This design was run with a modified .lib file in place of the original IHP SG13G2 PDK's. Gate delays, capacitances and power were changed (see the excerpt below), so these are not the results of the original IHP SG13G2. The PDK's .lef, .gds and wire RC files are unchanged.

===== config.mk =====
export PLATFORM = ihp-sg13g2
export DESIGN_NAME = spi_reg_bridge
export DESIGN_NICKNAME = d
export VERILOG_FILES = /design/src/rtl/spi_reg_pkg.sv /design/src/rtl/sync_2ff.sv /design/src/rtl/spi_reg_bridge.sv
export SDC_FILE = /design/constraint.sdc
export NUM_CORES = 1
export LEC_CHECK = 0
export BUFFER_PORTS_ARGS = -buffer_cell sg13g2_buf_2
export CORE_MARGIN = 30
export CORE_UTILIZATION = 45
export DETAILED_ROUTE_END_ITERATION = 10
export LIB_FILES = /design/modified/sg13g2_stdcell_typ_1p20V_25C.lib
export PLACE_DENSITY = 0.78
export SKIP_CTS_REPAIR_TIMING = 1
export SYNTH_ARGS = -nofsm -noshare
export SYNTH_HDL_FRONTEND = slang
export SYNTH_SLANG_ARGS = --single-unit

===== constraint.sdc =====
create_clock -name clk -period 1.03 [get_ports clk]
set_clock_uncertainty 0.2 [all_clocks]
set_input_delay 0.1545 -clock clk [delete_from_list [all_inputs] [get_ports clk]]
set_output_delay 0.1545 -clock clk [all_outputs]
set_load 0.02 [all_outputs]

===== src/rtl/spi_reg_pkg.sv =====
// Shared definitions for the SPI-to-register bridge.
//   state_e   : bridge FSM states
//   FRAME_LEN : frame length at the default field widths
//   frame_len : frame length for arbitrary address/data widths
package spi_reg_pkg;

    typedef enum logic [2:0] {
        ST_IDLE,
        ST_CMD,
        ST_RD_ACCESS,
        ST_DATA,
        ST_WR_ACCESS,
        ST_DONE
    } state_e;

    localparam int unsigned DEF_NB_ADDR = 8;
    localparam int unsigned DEF_NB_DATA = 8;
    localparam int unsigned FRAME_LEN   = 1 + DEF_NB_ADDR + DEF_NB_DATA;

    // R/W bit + address field + data field
    function automatic int unsigned frame_len(input int unsigned nb_addr,
                                              input int unsigned nb_data);
        return 1 + nb_addr + nb_data;
    endfunction

endpackage


===== src/rtl/sync_2ff.sv =====
// Two-flop synchronizer for asynchronous single-bit inputs, WIDTH bits wide.
//   clk, resetb : clock and async active-low reset
//   d           : asynchronous inputs
//   q           : synchronized outputs (reset to RST_VAL)
module sync_2ff #(
    parameter int unsigned          WIDTH   = 1,
    parameter logic [WIDTH-1:0]     RST_VAL = '0
) (
    input  logic             clk,
    input  logic             resetb,
    input  logic [WIDTH-1:0] d,
    output logic [WIDTH-1:0] q
);

    logic [WIDTH-1:0] meta_q, meta_d;
    logic [WIDTH-1:0] sync_q, sync_d;

    always_comb begin
        meta_d = d;
        sync_d = meta_q;
    end

    always_ff @(posedge clk or negedge resetb) begin
        if (!resetb) begin
            meta_q <= RST_VAL;
            sync_q <= RST_VAL;
        end else begin
            meta_q <= meta_d;
            sync_q <= sync_d;
        end
    end

    assign q = sync_q;

endmodule


===== src/rtl/spi_reg_bridge.sv =====
// SPI (mode 0) slave to parallel register-bus bridge.
// Frame, MSB first: R/W (1 = read), address[NB_ADDR], data[NB_DATA].
//   clk, resetb              : system clock, async active-low reset
//   spi_sclk/csb/mosi        : asynchronous SPI inputs
//   spi_miso, spi_miso_oe    : SPI read data and its output enable
//   wr_req, rd_req           : one-clk register write / read strobes
//   addr_out, data_wr        : register address / write data
//   data_rd                  : register read data (combinational from slave)
module spi_reg_bridge
    import spi_reg_pkg::*;
#(
    parameter int unsigned NB_DATA = DEF_NB_DATA,
    parameter int unsigned NB_ADDR = DEF_NB_ADDR
) (
    input  logic               clk,
    input  logic               resetb,
    input  logic               spi_sclk,
    input  logic               spi_csb,
    input  logic               spi_mosi,
    output logic               spi_miso,
    output logic               spi_miso_oe,
    output logic               wr_req,
    output logic               rd_req,
    output logic [NB_ADDR-1:0] addr_out,
    output logic [NB_DATA-1:0] data_wr,
    input  logic [NB_DATA-1:0] data_rd
);

    localparam int unsigned FLEN  = frame_len(NB_ADDR, NB_DATA);
    localparam int unsigned CNT_W = $clog2(FLEN + 1);

    // Synchronized SPI inputs; csb idles high
    logic [2:0] sync_vec;
    logic       sclk_s, csb_s, mosi_s;

    sync_2ff #(
        .WIDTH   (3),
        .RST_VAL (3'b010)
    ) u_sync (
        .clk    (clk),
        .resetb (resetb),
        .d      ({spi_sclk, spi_csb, spi_mosi}),
        .q      (sync_vec)
    );

    assign sclk_s = sync_vec[2];
    assign csb_s  = sync_vec[1];
    assign mosi_s = sync_vec[0];

    state_e             state_q, state_d;
    logic [CNT_W-1:0]   cnt_q, cnt_d, cnt_inc;
    logic [NB_ADDR:0]   cmd_sr_q, cmd_sr_d;
    logic [NB_DATA-1:0] data_sr_q, data_sr_d;
    logic [NB_ADDR-1:0] addr_out_q, addr_out_d;
    logic [NB_DATA-1:0] data_wr_q, data_wr_d;
    logic               wr_req_q, wr_req_d;
    logic               rd_req_q, rd_req_d;
    logic               miso_q, miso_d;
    logic               miso_oe_q, miso_oe_d;
    logic               sclk_prev_q, sclk_prev_d;
    logic               csb_prev_q, csb_prev_d;
    logic [1:0]         settle_q, settle_d;

    logic settled, sclk_rise, sclk_fall, csb_fall, rd_mode;

    // The synchronizer reports its reset value for two clocks after reset;
    // csb edges are only trusted once real samples have reached csb_prev_q,
    // so a frame already in progress at reset release is never picked up.
    assign settled   = (settle_q == 2'd3);
    assign sclk_rise = sclk_s & ~sclk_prev_q;
    assign sclk_fall = ~sclk_s & sclk_prev_q;
    assign csb_fall  = settled & csb_prev_q & ~csb_s;
    assign rd_mode   = cmd_sr_q[NB_ADDR];

    // Next-state and output logic
    always_comb begin
        state_d     = state_q;
        cnt_d       = cnt_q;
        cmd_sr_d    = cmd_sr_q;
        data_sr_d   = data_sr_q;
        addr_out_d  = addr_out_q;
        data_wr_d   = data_wr_q;
        wr_req_d    = 1'b0;
        rd_req_d    = 1'b0;
        miso_d      = 1'b0;
        miso_oe_d   = 1'b0;
        sclk_prev_d = sclk_s;
        csb_prev_d  = csb_s;
        settle_d    = settled ? settle_q : settle_q + 2'd1;
        cnt_inc     = (cnt_q == CNT_W'(FLEN)) ? cnt_q : cnt_q + CNT_W'(1);

        unique case (state_q)
            ST_IDLE: begin
                if (csb_fall) begin
                    state_d = ST_CMD;
                    cnt_d   = '0;
                end
            end
            ST_CMD: begin
                if (sclk_rise) begin
                    cmd_sr_d = {cmd_sr_q[NB_ADDR-1:0], mosi_s};
                    cnt_d    = cnt_inc;
                    if (cnt_q == CNT_W'(NB_ADDR)) begin
                        if (cmd_sr_d[NB_ADDR]) begin
                            state_d    = ST_RD_ACCESS;
                            rd_req_d   = 1'b1;
                            addr_out_d = cmd_sr_d[NB_ADDR-1:0];
                        end else begin
                            state_d = ST_DATA;
                        end
                    end
                end
            end
            ST_RD_ACCESS: begin
                data_sr_d = data_rd;
                miso_oe_d = 1'b1;
                state_d   = ST_DATA;
            end
            ST_DATA: begin
                if (rd_mode) begin
                    miso_oe_d = 1'b1;
                    miso_d    = miso_q;
                    if (sclk_fall) begin
                        miso_d    = data_sr_q[NB_DATA-1];
                        data_sr_d = {data_sr_q[NB_DATA-2:0], 1'b0};
                    end
                    if (sclk_rise) begin
                        cnt_d = cnt_inc;
                        if (cnt_q == CNT_W'(FLEN - 1)) begin
                            state_d   = ST_DONE;
                            miso_oe_d = 1'b0;
                            miso_d    = 1'b0;
                        end
                    end
                end else if (sclk_rise) begin
                    data_sr_d = {data_sr_q[NB_DATA-2:0], mosi_s};
                    cnt_d     = cnt_inc;
                    if (cnt_q == CNT_W'(FLEN - 1)) begin
                        state_d    = ST_WR_ACCESS;
                        wr_req_d   = 1'b1;
                        addr_out_d = cmd_sr_q[NB_ADDR-1:0];
                        data_wr_d  = data_sr_d;
                    end
                end
            end
            ST_WR_ACCESS: begin
                state_d = ST_DONE;
            end
            ST_DONE: begin
                state_d = ST_DONE;
            end
            default: begin
                state_d = ST_IDLE;
            end
        endcase

        // csb high ends any frame: nothing further is issued or driven
        if ((state_q != ST_IDLE) && csb_s) begin
            state_d    = ST_IDLE;
            wr_req_d   = 1'b0;
            rd_req_d   = 1'b0;
            miso_d     = 1'b0;
            miso_oe_d  = 1'b0;
            addr_out_d = addr_out_q;
            data_wr_d  = data_wr_q;
        end
    end

    // State and output registers
    always_ff @(posedge clk or negedge resetb) begin
        if (!resetb) begin
            state_q     <= ST_IDLE;
            cnt_q       <= '0;
            cmd_sr_q    <= '0;
            data_sr_q   <= '0;
            addr_out_q  <= '0;
            data_wr_q   <= '0;
            wr_req_q    <= 1'b0;
            rd_req_q    <= 1'b0;
            miso_q      <= 1'b0;
            miso_oe_q   <= 1'b0;
            sclk_prev_q <= 1'b0;
            csb_prev_q  <= 1'b1;
            settle_q    <= 2'd0;
        end else begin
            state_q     <= state_d;
            cnt_q       <= cnt_d;
            cmd_sr_q    <= cmd_sr_d;
            data_sr_q   <= data_sr_d;
            addr_out_q  <= addr_out_d;
            data_wr_q   <= data_wr_d;
            wr_req_q    <= wr_req_d;
            rd_req_q    <= rd_req_d;
            miso_q      <= miso_d;
            miso_oe_q   <= miso_oe_d;
            sclk_prev_q <= sclk_prev_d;
            csb_prev_q  <= csb_prev_d;
            settle_q    <= settle_d;
        end
    end

    assign spi_miso    = miso_q;
    assign spi_miso_oe = miso_oe_q;
    assign wr_req      = wr_req_q;
    assign rd_req      = rd_req_q;
    assign addr_out    = addr_out_q;
    assign data_wr     = data_wr_q;

endmodule


===== ihp-sg13g2_excerpts/config.mk =====
# Some lines of ihp-sg13g2/config.mk
# A value set with ?= is a default, which the design's own settings replace.
export DONT_USE_CELLS += \
sg13g2_lgcp_1 \
sg13g2_sighold \
sg13g2_slgcp_1 \
sg13g2_dfrbp_2
export IO_PLACER_V ?= Metal2
export IO_PLACER_H ?= Metal3
export MIN_ROUTING_LAYER    ?= Metal2
export MAX_ROUTING_LAYER    ?= Metal5

===== ihp-sg13g2_excerpts/tech.lef =====
# Some lines of ihp-sg13g2/lef/sg13g2_tech.lef
LAYER Metal1
  TYPE ROUTING ;
  DIRECTION HORIZONTAL ;
  PITCH 0.42 ;
  WIDTH 0.16 ;
END Metal1
LAYER Metal2
  TYPE ROUTING ;
  DIRECTION VERTICAL ;
  PITCH 0.48 ;
  WIDTH 0.20 ;
END Metal2
LAYER Metal3
  TYPE ROUTING ;
  DIRECTION HORIZONTAL ;
  PITCH 0.42 ;
  WIDTH 0.20 ;
END Metal3
LAYER Metal4
  TYPE ROUTING ;
  DIRECTION VERTICAL ;
  PITCH 0.48 ;
  WIDTH 0.20 ;
END Metal4
LAYER Metal5
  TYPE ROUTING ;
  DIRECTION HORIZONTAL ;
  PITCH 0.42 ;
  WIDTH 0.20 ;
END Metal5
# Some lines of ihp-sg13g2/lef/sg13g2_stdcell.lef
SITE CoreSite
  CLASS CORE ;
  SIZE 0.48 BY 3.78 ;
END CoreSite

===== ihp-sg13g2_excerpts/setRC.tcl =====
# Some lines of ihp-sg13g2/setRC.tcl
# kohm/um and pF/um, for estimates until the routed wires are extracted.
set_layer_rc -layer Metal2 -resistance 2.53519E-03 -capacitance 1.69121E-04
set_layer_rc -layer Metal3 -resistance 1.54329E-03 -capacitance 1.82832E-04
set_layer_rc -layer Metal4 -resistance 6.31424E-04 -capacitance 1.66454E-04
set_layer_rc -layer Metal5 -resistance 6.84051E-04 -capacitance 8.57431E-05
set_wire_rc -signal -resistance 2.07259E-03 -capacitance 1.73072E-04
set_wire_rc -clock -resistance 2.48603E-03 -capacitance 1.44812E-04

===== ihp-sg13g2_excerpts/modified/cells.lib =====
/* modified .lib: these are not the original PDK's values */
/* An excerpt, not the whole library; the values are the modified ones that the flow read. Cells:
   for some kinds of gate, the type with the most instances after synthesis (run 1). Some cells of
   the worst setup path after synthesis (run 1) are included. Some of that path's arcs have their
   delay table, with only the index points near the path's slews and loads. Where several tables fit
   an arc's edges, the slowest sets its delay; tables that set no delay on this path are left out.
   Further tables are examples, with their first few index points only. Other cells, attributes and
   tables are omitted. */
/* /design/modified/sg13g2_stdcell_typ_1p20V_25C.lib (modified) */
library (sg13g2_stdcell_typ_1p20V_25C) {
  delay_model : table_lookup;
  capacitive_load_unit (1,pf);
  leakage_power_unit : "1pW";
  time_unit : "1ns";
  voltage_unit : "1V";
  input_threshold_pct_fall : 50;
  input_threshold_pct_rise : 50;
  nom_voltage : 1.2;
  output_threshold_pct_fall : 50;
  output_threshold_pct_rise : 50;
  slew_lower_threshold_pct_fall : 20;
  slew_lower_threshold_pct_rise : 20;
  slew_upper_threshold_pct_fall : 80;
  slew_upper_threshold_pct_rise : 80;
  power_lut_template (POWER_7x7ds1) {
    variable_1 : input_transition_time;
    variable_2 : total_output_net_capacitance;
  }
  lu_table_template (TIMING_DELAY_7x7ds1) {
    variable_1 : input_net_transition;
    variable_2 : total_output_net_capacitance;
  }
  power_lut_template (passive_POWER_7x1ds1) {
    variable_1 : input_transition_time;
  }
  cell (sg13g2_a221oi_1) {
    area : 14.5152;
    pin (Y) {
      direction : "output";
      function : "!((A1*A2)+(B1*B2)+C1)";
      max_capacitance : 0.3;
      timing () {
        related_pin : "A1";
        timing_sense : negative_unate;
        timing_type : combinational;
        when : "(A2 * B1 * !B2 * !C1)";
        cell_rise (TIMING_DELAY_7x7ds1) {
          index_1 ("0.0186, 0.0966");
          index_2 ("0.001, 0.0234");
          values ( \
            "0.107858, 0.310424", \
            "0.136488, 0.341178" \
          );
        }
      }
    }
    pin (A1) {
      direction : "input";
      capacitance : 0.00293688;
    }
    pin (A2) {
      direction : "input";
      capacitance : 0.00297245;
    }
    pin (B1) {
      direction : "input";
      capacitance : 0.00289528;
    }
    pin (B2) {
      direction : "input";
      capacitance : 0.00299038;
    }
    pin (C1) {
      direction : "input";
      capacitance : 0.00282734;
    }
  }
  cell (sg13g2_a22oi_1) {
    area : 10.8486;
    cell_leakage_power : 120.813;
    pin (Y) {
      direction : "output";
      function : "!((A1*A2)+(B1*B2))";
      max_capacitance : 0.3;
    }
    pin (A1) {
      direction : "input";
      capacitance : 0.00307257;
    }
    pin (A2) {
      direction : "input";
      capacitance : 0.00306473;
    }
    pin (B1) {
      direction : "input";
      capacitance : 0.00300749;
    }
    pin (B2) {
      direction : "input";
      capacitance : 0.00298524;
    }
  }
  cell (sg13g2_and3_1) {
    area : 12.7008;
    cell_leakage_power : 105.597;
    pin (X) {
      direction : "output";
      function : "(A*B*C)";
      max_capacitance : 0.3;
      timing () {
        related_pin : "A";
        timing_sense : positive_unate;
        timing_type : combinational;
        cell_rise (TIMING_DELAY_7x7ds1) {
          index_1 ("0.0186, 0.0966");
          index_2 ("0.001, 0.0234");
          values ( \
            "0.108779, 0.200265", \
            "0.147257, 0.23936" \
          );
        }
      }
    }
    pin (A) {
      direction : "input";
      capacitance : 0.00202858;
    }
    pin (B) {
      direction : "input";
      capacitance : 0.00201153;
    }
    pin (C) {
      direction : "input";
      capacitance : 0.00201798;
    }
  }
  cell (sg13g2_buf_4) {
    area : 14.5152;
    cell_leakage_power : 418.319;
    pin (X) {
      direction : "output";
      function : "A";
      max_capacitance : 1.2;
      timing () {
        related_pin : "A";
        timing_sense : positive_unate;
        timing_type : combinational;
        cell_rise (TIMING_DELAY_7x7ds1) {
          index_1 ("0.0186, 0.0966, 0.174");
          index_2 ("0.001, 0.0936");
          values ( \
            "0.0552729, 0.114248", \
            "0.0877984, 0.147696", \
            "0.110814, 0.172641" \
          );
        }
      }
    }
    pin (A) {
      direction : "input";
      capacitance : 0.00273959;
    }
  }
  cell (sg13g2_dfrbpq_1) {
    area : 48.9888;
    cell_leakage_power : 347.151;
    pin (Q) {
      direction : "output";
      function : "IQ";
      max_capacitance : 0.3;
      timing () {
        related_pin : "CLK";
        timing_sense : non_unate;
        timing_type : rising_edge;
        cell_rise (TIMING_DELAY_7x7ds1) {
          index_1 ("0.0186, 0.0966");
          index_2 ("0.001, 0.0234, 0.039");
          values ( \
            "0.17038, 0.241496, 0.28871", \
            "0.211332, 0.283075, 0.330416" \
          );
        }
      }
    }
    pin (CLK) {
      direction : "input";
      capacitance : 0.00204956;
      internal_power () {
        rise_power (passive_POWER_7x1ds1) {
          index_1 ("0.0186, 0.0966, 0.174");
          values ( \
            "0.0146922, 0.0141785, 0.0142136" \
          );
        }
      }
    }
    pin (D) {
      direction : "input";
      capacitance : 0.00105052;
    }
    pin (RESET_B) {
      direction : "input";
      capacitance : 0.00376413;
    }
    ff (IQ,IQN) {
      clear : "RESET_B'";
      clocked_on : "CLK";
      next_state : "D";
    }
  }
  cell (sg13g2_inv_1) {
    area : 5.4432;
    cell_leakage_power : 49.7725;
    pin (Y) {
      direction : "output";
      function : "!(A)";
      max_capacitance : 0.3;
      timing () {
        related_pin : "A";
        timing_sense : negative_unate;
        timing_type : combinational;
        cell_rise (TIMING_DELAY_7x7ds1) {
          index_1 ("0.0186, 0.0966, 0.174");
          index_2 ("0.001, 0.0234, 0.039");
          values ( \
            "0.0170687, 0.0704644, 0.106354", \
            "0.0330617, 0.105725, 0.143044", \
            "0.0410512, 0.133655, 0.175327" \
          );
        }
      }
    }
    pin (A) {
      direction : "input";
      capacitance : 0.00286745;
    }
  }
  cell (sg13g2_mux2_1) {
    area : 18.144;
    cell_leakage_power : 167.511;
    pin (X) {
      direction : "output";
      function : "(!S*A0)+(S*A1)";
      max_capacitance : 0.3;
      timing () {
        related_pin : "A0";
        timing_sense : positive_unate;
        timing_type : combinational;
        cell_rise (TIMING_DELAY_7x7ds1) {
          index_1 ("0.0186, 0.0966, 0.174");
          index_2 ("0.001, 0.0234");
          values ( \
            "0.0598771, 0.1134", \
            "0.0867929, 0.140568", \
            "0.105109, 0.159561" \
          );
        }
      }
      internal_power () {
        related_pin : "S";
        rise_power (POWER_7x7ds1) {
          index_1 ("0.0186, 0.0966, 0.174");
          index_2 ("0.001, 0.0234");
          values ( \
            "0.0110737, 0.011538", \
            "0.0109622, 0.011403", \
            "0.0109242, 0.0112786" \
          );
        }
      }
    }
    pin (A0) {
      direction : "input";
      capacitance : 0.00205761;
    }
    pin (A1) {
      direction : "input";
      capacitance : 0.00213461;
    }
    pin (S) {
      direction : "input";
      capacitance : 0.00373723;
    }
  }
  cell (sg13g2_nand2_1) {
    area : 7.2576;
    pin (Y) {
      direction : "output";
      function : "!(A*B)";
      max_capacitance : 0.3;
      timing () {
        related_pin : "B";
        timing_sense : negative_unate;
        timing_type : combinational;
        cell_fall (TIMING_DELAY_7x7ds1) {
          index_1 ("0.0186, 0.0966, 0.174");
          index_2 ("0.001, 0.0234, 0.039");
          values ( \
            "0.0343597, 0.125612, 0.188022", \
            "0.0585005, 0.161759, 0.224937", \
            "0.0724918, 0.192432, 0.258722" \
          );
        }
      }
    }
    pin (A) {
      direction : "input";
      capacitance : 0.00279935;
    }
    pin (B) {
      direction : "input";
      capacitance : 0.00288878;
    }
  }
  cell (sg13g2_nand2b_1) {
    area : 9.072;
    cell_leakage_power : 171.062;
    pin (Y) {
      direction : "output";
      function : "!(!A_N*B)";
      max_capacitance : 0.3;
    }
    pin (A_N) {
      direction : "input";
      capacitance : 0.00217491;
    }
    pin (B) {
      direction : "input";
      capacitance : 0.00293461;
    }
  }
  cell (sg13g2_nor2_1) {
    area : 7.2576;
    cell_leakage_power : 78.7773;
    pin (Y) {
      direction : "output";
      function : "!(A+B)";
      max_capacitance : 0.3;
    }
    pin (A) {
      direction : "input";
      capacitance : 0.00218929;
    }
    pin (B) {
      direction : "input";
      capacitance : 0.00210172;
    }
  }
  cell (sg13g2_nor2b_1) {
    area : 9.072;
    pin (Y) {
      direction : "output";
      function : "!(A+!B_N)";
      max_capacitance : 0.3;
      timing () {
        related_pin : "B_N";
        timing_sense : positive_unate;
        timing_type : combinational;
        cell_rise (TIMING_DELAY_7x7ds1) {
          index_1 ("0.0186, 0.0966");
          index_2 ("0.001, 0.0234");
          values ( \
            "0.084112, 0.237743", \
            "0.123352, 0.277272" \
          );
        }
      }
    }
    pin (A) {
      direction : "input";
      capacitance : 0.00210491;
    }
    pin (B_N) {
      direction : "input";
      capacitance : 0.00163147;
    }
  }
  cell (sg13g2_o21ai_1) {
    area : 9.072;
    cell_leakage_power : 110.177;
    pin (Y) {
      direction : "output";
      function : "!((A1+A2)*B1)";
      max_capacitance : 0.3;
      timing () {
        related_pin : "A1";
        timing_sense : negative_unate;
        timing_type : combinational;
        cell_rise (TIMING_DELAY_7x7ds1) {
          index_1 ("0.0186, 0.0966, 0.174");
          index_2 ("0.001, 0.0234, 0.039");
          values ( \
            "0.0761993, 0.254935, 0.377322", \
            "0.108697, 0.291876, 0.414586", \
            "0.129828, 0.323492, 0.446651" \
          );
        }
      }
      internal_power () {
        related_pin : "B1";
        rise_power (POWER_7x7ds1) {
          index_1 ("0.0186, 0.0966");
          index_2 ("0.001, 0.0234, 0.039");
          values ( \
            "0.00186423, 0.00242956, 0.00242117", \
            "0.00169541, 0.00216974, 0.00221264" \
          );
        }
      }
    }
    pin (A1) {
      direction : "input";
      capacitance : 0.00242752;
    }
    pin (A2) {
      direction : "input";
      capacitance : 0.00240523;
    }
    pin (B1) {
      direction : "input";
      capacitance : 0.00231093;
    }
  }
  cell (sg13g2_or2_1) {
    area : 9.072;
    cell_leakage_power : 112.597;
    pin (X) {
      direction : "output";
      function : "(A+B)";
      max_capacitance : 0.3;
      timing () {
        related_pin : "A";
        timing_sense : positive_unate;
        timing_type : combinational;
        cell_rise (TIMING_DELAY_7x7ds1) {
          index_1 ("0.0186, 0.0966, 0.174");
          index_2 ("0.001, 0.0234, 0.039");
          values ( \
            "0.0445297, 0.0966494, 0.130961", \
            "0.073889, 0.126422, 0.160776", \
            "0.0928226, 0.146043, 0.180364" \
          );
        }
      }
    }
    pin (A) {
      direction : "input";
      capacitance : 0.00195031;
    }
    pin (B) {
      direction : "input";
      capacitance : 0.00181472;
    }
  }
}

(results with the modified .lib)
# --- Cells and area after synthesis (run 1), for the excerpt's cell types ---
synth_cell_usage:
  columns: ["cell_type", "count", "area_um2"]
  rows:
  - ["dfrbpq_1", 55, 2694.4]
  - ["mux2_1", 49, 889.1]
  - ["o21ai_1", 12, 108.9]
  - ["nor2_1", 10, 72.6]
  - ["inv_1", 9, 49.0]
  - ["nand2b_1", 6, 54.4]
  - ["nand2_1", 6, 43.5]
  - ["a22oi_1", 5, 54.2]
  - ["buf_4", 4, 58.1]
  - ["nor2b_1", 4, 36.3]
  - ["or2_1", 3, 27.2]
  - ["a221oi_1", 2, 29.0]
  - ["and3_1", 2, 25.4]
  - ["other types (13)", 36, 373.8]
  - ["all cells", 203, 4515.9]

# --- Cell delays on the worst setup path before layout (run 1) ---
# No wires, ideal clock.
synth_launch:
  kind: "register -> register"
  launch_clock_arrival_ns: 0.0000
synth_path_arcs:
  columns: ["cell_type", "arc", "edge_in_out", "input_transition_ns", "output_load_pF", "cell_delay_ns"]
  rows:
  - ["dfrbpq_1", "CLK->Q", "rise->rise", 0.0000, 0.0164, 0.2094]
  - ["nor2b_1", "B_N->Y", "rise->rise", 0.0831, 0.0081, 0.1653]
  - ["nand2_1", "B->Y", "rise->fall", 0.1074, 0.0030, 0.0697]
  - ["a221oi_1", "A1->Y", "fall->rise", 0.0388, 0.0147, 0.2391]
  - ["a21oi_1", "A2->Y", "rise->fall", 0.2523, 0.0011, 0.1061]
synth_capture:
  arrival_time_ns: 0.7896
  required_time_ns: 0.6872
  slack_ns: -0.1025

(results with the modified .lib)
==> results of run 1 <==
==> per-layer routing <==
layer   wire, um  track usage  up-vias
Metal5         0            0        -
Metal4       116            0        0
Metal3      3470       0.0639       25
Metal2      4470       0.0997      823
Metal1         -            -     1009
==> worst max-delay path: cells and delay by family (launching register included) <==
family	cells	cell delay, ns
flops	1	0.22
buf+inv	3	0.22
simple gates	3	0.24
mux	1	0.10
==> path summary, 6_finish.rpt <==
path,start,to,cells after the start
max,state_q[1],data_wr[5],7
max in group asynchronous,resetb,cmd_sr_q[5],4
min,u_sync.meta_q[1],u_sync.q[1],0
min in group asynchronous,resetb,wr_req,2
min reg2reg,u_sync.meta_q[1],u_sync.q[1],0
max reg2reg,state_q[1],data_wr[5],7
==> power by group through the flow <==
stage                     Combinational (mW)  Sequential (mW)  Clock (mW)
final                                   1.11             4.51       0.840
after detailed placement               0.909             4.54           0
after global placement                 0.887             4.53           0
after floorplan                        0.582             4.52           0
after CTS                              0.914             4.50       0.860
after global routing                    1.18             4.54       0.932
==> cell usage after synthesis, types with 5 or more instances <==
library cell	count	share of area
a22oi_1	5	0.012
dfrbpq_1	55	0.60
inv_1	9	0.011
nor2_1	10	0.016
o21ai_1	12	0.024
mux2_1	49	0.20
nor3_1	5	0.010
a21oi_1	5	0.010
nand2_1	6	0.0096
nand2b_1	6	0.012
nand4_1	5	0.012
==> cells by family after synthesis <==
kind of cell,Yosys count,share of synthesized area
mux,49,0.197
simple gates,55,0.116
buf+inv,19,0.0350
compound gates,25,0.0558
flops,55,0.597
==> registers in the layout, indices dropped and copies added (netlist names), 2 cells and up <==
register	cells
state_q	3
cnt_q	5
data_sr_q	8
data_wr	8
u_sync.meta_q	3
settle_q	2
cmd_sr_q	9
addr_out	8
u_sync.q	3
==> cell type report <==
| type | instances | share of cell area |
|---|---|---|
| clock buffers | 16 | 0.0315 |
| multi-input cells | 129 | 0.296 |
| repair buffers | 120 | 0.199 |
| flip-flops and latches | 55 | 0.465 |
| inverters | 9 | 0.00841 |
==> through the flow <==
stage / instance area (um^2) / hold WS, ns / instances / util / worst slack [ns]
2_1_floorplan: 4550 / -0.0104 / 203 / - / -0.0627
3_3_place_gp: 5270 / 0.000600 / 296 / 0.537 / -0.0970
3_5_place_dp: 5270 / -0.0000677 / 296 / 0.537 / -0.127
4_1_cts: 5450 / -0.148 / 312 / 0.556 / -0.143
5_1_grt: 5820 / 0.00322 / 329 / 0.594 / -0.143
6_report: 5820 / 0.0101 / 329 / 0.594 / -0.0803
==> metrics.cfg, run 1 <==
[run_status]
violations = setup timing
status = complete, but fails checks

[clock_network]
htree_num_levels = 3
clkLatencyLatePin_ns = 0.17
cts_tree = done
clock_sinks = 55
numCtsBuffers = 9
clk_pin_slew_ns = 0.03
clock_tree.root_cell = buf_4
clockBufferDepth = 2

[power]
p_total_mw = 6.46
p_int_mw = 5.53
switching_share = 0.145
p_clk_frac = 0.130
p_comb_frac = 0.171
p_seq_frac = 0.699
power_switching_mw = 0.936
p_leak_nw = 323
power_density_mw_per_mm2 = 1110
vdd_drop_max_mv = 10.9

[die]
die_x_um = 160
num_rows = 26
start_util = 0.460
nWellTaps = 0
die_h_um = 160
die_area_mm2 = 0.0257
coreArea_mm2 = 0.00981
io_pins = 33

[worst_setup_path]
arrival_ns = 0.95
critPathMostFrequentCell = buf_2
start_kind = flop
cp_max_fo = 5
end_kind = flop
max_stage_delay_ns = 0.22
critical_path.cell_chain = buf_2 > nand2_1 > nor2_2 > nand4_1 > buf_2 > buf_2 > mux2_1
critPathSlowestCell = dfrbpq_2
critPathKind = reg -> reg
cp.required_ns = 0.87
reg2reg_setup_slack_ns = -0.08

[global_route]
grt_usage = 0.0399
grt_first_pass_wirelength_um = 11600
grt_max_degree = 9
grt-ovfl-total = 0
antenna_found_initial = 0
grt_pass1_vias = 1895

[flow_run]
drv_cap = 0

[sta]
drv_fanout = 0
max-slew-margin-rel = 0.943
rsz0062_at_grt = yes
setup_viol = 40
slew_viol_final = 0
setup_ws_ns = -0.0803
hold_viol = 0
period_minus_slack_ns = 1.11
max_freq_mhz = 901
layout_worst_path_cycle_share = 1.08
setup_tns_ns = -2.08
worstMarginPinSlew_ns = 0.143

[cells_and_area]
final_common_cell = buf_2
nets = 337
seqCellArea_mm2 = 0.00271
diodes = 0
multi_input_area_mm2 = 0.00172
area_growth_syn_to_layout_pct = 29.0
nFillCells = 487
layout-drive-gt1-share = 0.316
final_cell_mix = buf_2, buf_1, mux2_1, dfrbpq_1, o21ai_1

[synth]
syn_avg_cell_area_um2 = 22.2
synth_nets = 216
ys_ff_latch = 55
synth.distinct_cells = 26
synth_ff_type = dfrbpq_1
syn-cell-area_mm2 = 0.00452
ys_warn_count = 1
synthCells = 203
synth_seq_area_share = 0.597

[detailed_routing]
avgViaCountPerCell = 5.64
wl_um = 8050
num_vias = 1857
antenna_left = 0
drt_iter0_drc = 75
dr.pass1.iters = 4
wl_per_cell_um = 24.5
drcViolationCount = 0

[place]
numPortBuffers = 32
gp_congestion = 0.502
dp_hpwl_um = 5880

[worst_hold_path]
hold_path_class = reg -> reg

Note: power is estimated with default switching activity, not from simulation.
==> inputs of run 2 (changes only) <==
--- a/config.mk
+++ b/config.mk
@@ -7,10 +7,11 @@
 export LEC_CHECK = 0
 export BUFFER_PORTS_ARGS = -buffer_cell sg13g2_buf_2
 export CORE_MARGIN = 30
-export CORE_UTILIZATION = 45
+export CORE_UTILIZATION = 40
 export DETAILED_ROUTE_END_ITERATION = 10
+export GPL_TIMING_DRIVEN = 1
 export LIB_FILES = /design/modified/sg13g2_stdcell_typ_1p20V_25C.lib
-export PLACE_DENSITY = 0.78
+export PLACE_DENSITY = 0.69
 export SKIP_CTS_REPAIR_TIMING = 1
 export SYNTH_ARGS = -nofsm -noshare
 export SYNTH_HDL_FRONTEND = slang
==> constraint.sdc (replaced) <==
create_clock -name clk -period 1.4 [get_ports clk]
set_clock_uncertainty 0.2 [all_clocks]
set_input_delay 0.21 -clock clk [delete_from_list [all_inputs] [get_ports clk]]
set_output_delay 0.21 -clock clk [all_outputs]
set_load 0.02 [all_outputs]
(results with the modified .lib)
==> metrics.cfg, run 2 (synthesized netlist as in run 1, its figures left out) <==
[detailed_routing]
dr.pass1.iters = 4  ; unchanged
drcViolationCount = 0  ; unchanged
antenna_left = 0  ; unchanged
drt_iter0_drc = 85  ; was 75
num_vias = 1627  ; was 1,857
wl_per_cell_um = 27.7  ; was 24.5 um
metal3_length_um = 3370  ; was 3470 um
metal2_length_um = 3790  ; was 4470 um
wl_metal4_um = 119  ; was 116 um
wl_um = 7280  ; was 8050 um
avgViaCountPerCell = 6.19  ; was 5.64

[cells_and_area]
area_growth_syn_to_layout_pct = 12.3  ; was 29.0%
final_cell_mix = dfrbpq_1, mux2_1, buf_2, buf_1, o21ai_1  ; was buf_2, buf_1, mux2_1, dfrbpq_1, o21ai_1
postLayoutCoreUtil = 0.454  ; was 0.594
largest_register_ff_count = 9  ; unchanged
layout-drive-gt1-share = 0.183  ; was 0.316
regMostFlops = cmd_sr_q  ; unchanged
nets = 277  ; was 337
final_common_cell = dfrbpq_1  ; was buf_2
diodes = 0  ; unchanged

[clock_network]
clockBufferDepth = 2  ; unchanged
htree_num_levels = 3  ; unchanged
clock_tree.root_cell = buf_4  ; unchanged
clkLatencyLatePin_ns = 0.17  ; about the same
clock_sinks = 55  ; unchanged
numCtsBuffers = 9  ; unchanged
cts_tree = done  ; unchanged
clk_pin_slew_ns = 0.04  ; was 0.03 ns

[power]
switching_share = 0.136  ; was 0.145
p_comb_frac = 0.111  ; was 0.171
vdd_drop_max_mv = 6.57  ; was 10.9 mV
power_switching_mw = 0.594  ; was 0.936 mW
p_seq_frac = 0.766  ; was 0.699
p_int_mw = 3.79  ; was 5.53 mW
power_density_mw_per_mm2 = 864  ; was 1110 mW/mm^2
p_leak_nw = 459  ; was 323 nW
p_clk_frac = 0.122  ; was 0.130

[die]
die_area_mm2 = 0.0276  ; was 0.0257 mm^2
die_h_um = 166  ; was 160 um
num_rows = 28  ; was 26
io_pins = 33  ; unchanged
coreArea_mm2 = 0.0112  ; was 0.00981 mm^2
die_x_um = 166  ; was 160 um
start_util = 0.404  ; was 0.460
nWellTaps = 0  ; unchanged

[global_route]
grt_usage = 0.0367  ; was 0.0399
grt_first_pass_wirelength_um = 11300  ; was 11,600 um
grt-ovfl-total = 0  ; unchanged
antenna_found_initial = 0  ; unchanged
grt_max_degree = 9  ; unchanged
grt_pass1_vias = 1750  ; was 1,895

[worst_setup_path]
cp_max_fo = 6  ; was 5
start_kind = flop  ; unchanged
cp.required_ns = 1.24  ; was 0.87 ns
end_kind = flop  ; unchanged
arrival_ns = 1.13  ; was 0.95 ns
critPathKind = reg -> reg  ; unchanged

[sta]
hold_viol = 0  ; unchanged
setup_tns_ns = 0  ; was -2.08 ns
slew_viol_final = 0  ; unchanged
rsz0062_at_grt = no  ; was yes
drv_fanout = 0  ; unchanged
worstMarginPinSlew_ns = 0.320  ; was 0.143 ns
layout_worst_path_cycle_share = 0.918  ; was 1.08
period_minus_slack_ns = 1.29  ; was 1.11 ns
max_freq_mhz = 778  ; was 901 MHz
max-slew-margin-rel = 0.872  ; was 0.943
setup_viol = 0  ; was 40
setup_ws_ns = 0.114  ; was -0.0803 ns

[flow_run]
drv_cap = 0  ; unchanged

[place]
dp_hpwl_um = 5710  ; was 5880 um
pre_cts_ws_ns = 0.134  ; was -0.127 ns
gp_congestion = 0.493  ; was 0.502
numPortBuffers = 32  ; unchanged

[run_status]
status = finished clean  ; was complete, but fails checks

[worst_hold_path]
hold_path_class = reg -> reg  ; unchanged

==> run 2: metal layers <==
metal | up-vias | GRT usage | part of all wire
Metal5 | - | 0 | 0
Metal4 | 0 | 0 | 0.016
Metal3 | 24 | 0.0637 | 0.46
Metal2 | 721 | 0.0851 | 0.52
Metal1 | 882 | - | -
==> run 2: path summary, 6_finish.rpt <==
| check | start | endpoint | slack [ns] | cells past startpoint |
|---|---|---|---|---|
| min reg2reg | u_sync.meta_q[2] | u_sync.q[2] | 0.005 | 0 |
| max in group asynchronous | resetb | cmd_sr_q[3] | 0.62 | 3 |
| max reg2reg | state_q[0] | cmd_sr_q[6] | 0.11 | 4 |
| min | u_sync.meta_q[2] | u_sync.q[2] | 0.005 | 0 |
| min in group asynchronous | resetb | u_sync.q[1] | 0.16 | 2 |
| max | state_q[0] | cmd_sr_q[6] | 0.11 | 4 |
==> run 2: layout make-up <==
cell class | instances | area (um^2)
clock buffers | 10 | 140
fillers | 647 | 6110
inverters | 9 | 49.0
multi-input cells | 129 | 1660
flip-flops and latches | 55 | 2690
repair buffers | 60 | 523
==> run 2: power by group through the flow <==
stage | combinational [mW] | sequential (mW) | clock (mW)
floorplan | 0.421 | 3.31 | 0
global placement | 0.468 | 3.37 | 0
detailed placement | 0.488 | 3.38 | 0
CTS | 0.484 | 3.36 | 0.556
global route | 0.535 | 3.38 | 0.607
finish | 0.488 | 3.36 | 0.537
==> run 2: critical path, cell delays in order, from the launching register on <==
cell and delay, ns:
dfrbpq_1 0.23, nand2b_1 0.14, nor3_1 0.32, buf_2 0.15, mux2_1 0.12
==> run 2: per-stage QoR <==
| step | power (mW) | instances | hold WS (ns) | area, um^2 |
|---|---|---|---|---|
| finish | 4.38 | 263 | 0.00471 | 5070 |
| global route | 4.52 | 263 | 0.00416 | 5070 |
| CTS | 4.40 | 260 | -0.0915 | 5020 |
| detailed placement | 3.87 | 250 | 0.00243 | 4880 |
| global placement | 3.84 | 250 | -0.000167 | 4880 |
| floorplan | 3.74 | 203 | -0.000806 | 4520 |
==> inputs of run 3 (changes only) <==
==> constraint.sdc (replaced) <==
create_clock -name clk -period 1.34 [get_ports clk]
set_clock_uncertainty 0.2 [all_clocks]
set_input_delay 0.201 -clock clk [delete_from_list [all_inputs] [get_ports clk]]
set_output_delay 0.201 -clock clk [all_outputs]
set_load 0.02 [all_outputs]
(results with the modified .lib)
==> metrics.cfg, run 3 (synthesized netlist as in run 1, its figures left out) <==
[run_status]
status = finished clean  ; unchanged

[worst_hold_path]
min_path_cells = 0  ; unchanged
worstHoldEndpoint = u_sync.q[2]  ; unchanged
min_from = u_sync.meta_q[2]  ; unchanged
hold_path_class = reg -> reg  ; unchanged

[sta]
rsz0062_at_grt = no  ; unchanged
setup_tns_ns = 0  ; unchanged
worstMarginPinSlew_ns = 0.236  ; was 0.320 ns
period_minus_slack_ns = 1.25  ; was 1.29 ns
hold_viol = 0  ; unchanged
setup_ws_ns = 0.0889  ; was 0.114 ns
slew_viol_final = 0  ; unchanged
max_freq_mhz = 799  ; was 778 MHz
hold_slack_ns = 0.0113  ; was 0.00471 ns
layout_worst_path_cycle_share = 0.934  ; was 0.918
drv_fanout = 0  ; unchanged
setup_viol = 0  ; unchanged
max-slew-margin-rel = 0.906  ; was 0.872

[place]
numPortBuffers = 32  ; unchanged
dpl_cell_area_mm2 = 0.00494  ; was 0.00488 mm^2
dp_hpwl_um = 5630  ; was 5710 um
gp_congestion = 0.494  ; was 0.493
pre_cts_ws_ns = 0.0358  ; was 0.134 ns

[flow_run]
drv_cap = 0  ; unchanged

[detailed_routing]
avgViaCountPerCell = 5.94  ; was 6.19
topRoutingLayerUsed = Metal4  ; unchanged
num_vias = 1611  ; was 1,627
dr.pass1.iters = 4  ; unchanged
wl_um = 7230  ; was 7280 um
drt_iter0_drc = 75  ; was 85
antenna_left = 0  ; unchanged
wl_metal4_um = 43  ; was 119 um
metal2_length_um = 3700  ; was 3790 um
drcViolationCount = 0  ; unchanged
metal3_length_um = 3480  ; was 3370 um
wl_per_cell_um = 26.7  ; was 27.7 um

[clock_network]
clkLatencyLatePin_ns = 0.16  ; was 0.17 ns
cts_tree = done  ; unchanged
clock_sinks = 55  ; unchanged
numCtsBuffers = 9  ; unchanged
clock_tree.root_cell = buf_4  ; unchanged
htree_num_levels = 3  ; unchanged
clk_pin_slew_ns = 0.03  ; was 0.04 ns
clockBufferDepth = 2  ; unchanged

[worst_setup_path]
reg2reg_depth = 6  ; was 4
cp-startpoint = state_q[0]  ; unchanged
critical_path.cell_chain = nand2b_1 > nor2_2 > nand4_1 > buf_1 > buf_1 > mux2_1  ; was nand2b_1 > nor3_1 > buf_2 > mux2_1
cp.required_ns = 1.18  ; was 1.24 ns
reg2reg_setup_slack_ns = 0.09  ; was 0.11 ns
end_kind = flop  ; unchanged
arrival_ns = 1.09  ; was 1.13 ns
critPathSlowestCell = dfrbpq_1  ; was nor3_1
critPathKind = reg -> reg  ; unchanged
r2r-end = data_wr[7]  ; was cmd_sr_q[6]
max_stage_delay_ns = 0.24  ; was 0.32 ns
start_kind = flop  ; unchanged
cp_max_fo = 5  ; was 6
critPathMostFrequentCell = buf_1
r2r-start = state_q[0]  ; unchanged

[cells_and_area]
nets = 285  ; was 277
regMostFlops = cmd_sr_q  ; unchanged
final_common_cell = dfrbpq_1  ; unchanged
largest_register_ff_count = 9  ; unchanged
design_area_mm2 = 0.00514  ; was 0.00507 mm^2
area_growth_syn_to_layout_pct = 13.7  ; was 12.3%
final_cell_mix = dfrbpq_1, mux2_1, buf_2, buf_1, o21ai_1  ; unchanged
layout-drive-gt1-share = 0.192  ; was 0.183
diodes = 0  ; unchanged

[global_route]
antenna_found_initial = 0  ; unchanged
grt_max_degree = 9  ; unchanged
grt_usage = 0.0359  ; was 0.0367
grt_pass1_vias = 1758  ; was 1,750
grt_first_pass_wirelength_um = 11200  ; was 11,300 um
grt-ovfl-total = 0  ; unchanged

[power]
switching_share = 0.136  ; about the same
power_density_mw_per_mm2 = 897  ; was 864 mW/mm^2
vdd_drop_max_mv = 8.01  ; was 6.57 mV
power_switching_mw = 0.629  ; was 0.594 mW
p_seq_frac = 0.756  ; was 0.766
p_leak_nw = 451  ; was 459 nW
p_int_mw = 3.98  ; was 3.79 mW
p_comb_frac = 0.121  ; was 0.111
p_clk_frac = 0.123  ; was 0.122
p_total_mw = 4.61  ; was 4.38 mW

[die]
num_rows = 28  ; unchanged
die_area_mm2 = 0.0276  ; unchanged
nWellTaps = 0  ; unchanged
die_x_um = 166  ; unchanged
io_pins = 33  ; unchanged
start_util = 0.404  ; unchanged
die_h_um = 166  ; unchanged
coreArea_mm2 = 0.0112  ; unchanged

run 3: cell types whose count changed in the layout (fill, tap and decap cells not counted), sizes merged:
cell  before  now
buf       67   75
run 3: power by group through the flow:
stage	clock network, mW	registers [mW]	logic [mW]
2_1_floorplan	0	3.46	0.439
3_3_place_gp	0	3.51	0.536
3_5_place_dp	0	3.51	0.554
4_1_cts	0.588	3.48	0.558
5_1_grt	0.634	3.51	0.620
6_report	0.566	3.48	0.560
run 3: how the worst max path moves through the flow:
stage                  endpoint  depth (start not counted)
detailed placement   data_wr[7]                          6
global placement     data_wr[3]                          6
CTS                  data_wr[7]                          6
finish               data_wr[7]                          6
floorplan              cnt_q[0]                          4
global route        cmd_sr_q[8]                          5
run 3: per-layer routing:
metal,global-route usage,vias to the layer above
Metal1,-,899
Metal2,0.0830,700
Metal3,0.0626,12
Metal4,0,0
Metal5,0,-
run 3: per-stage QoR:
step	instances	util
after floorplan	203	-
after global placement	257	0.442
after detailed placement	257	0.442
after CTS	267	0.454
after global routing	271	0.460
final	271	0.460
run 3: worst max-delay path: cells and delay by family (launching register included):
kind	cells	cell delay, ns
and+or+nand+nor	3	0.38
buffers and inverters	2	0.19
DFF	1	0.24
muxes	1	0.11
run 3: cell type report:
cell class                 instances  area (um^2)
sequential                        55         2700
multi-input combinational        129         1670
inverter                           9         49.0
clock buffer                      10          140
fill                             661         6040
timing repair buffer              68          584
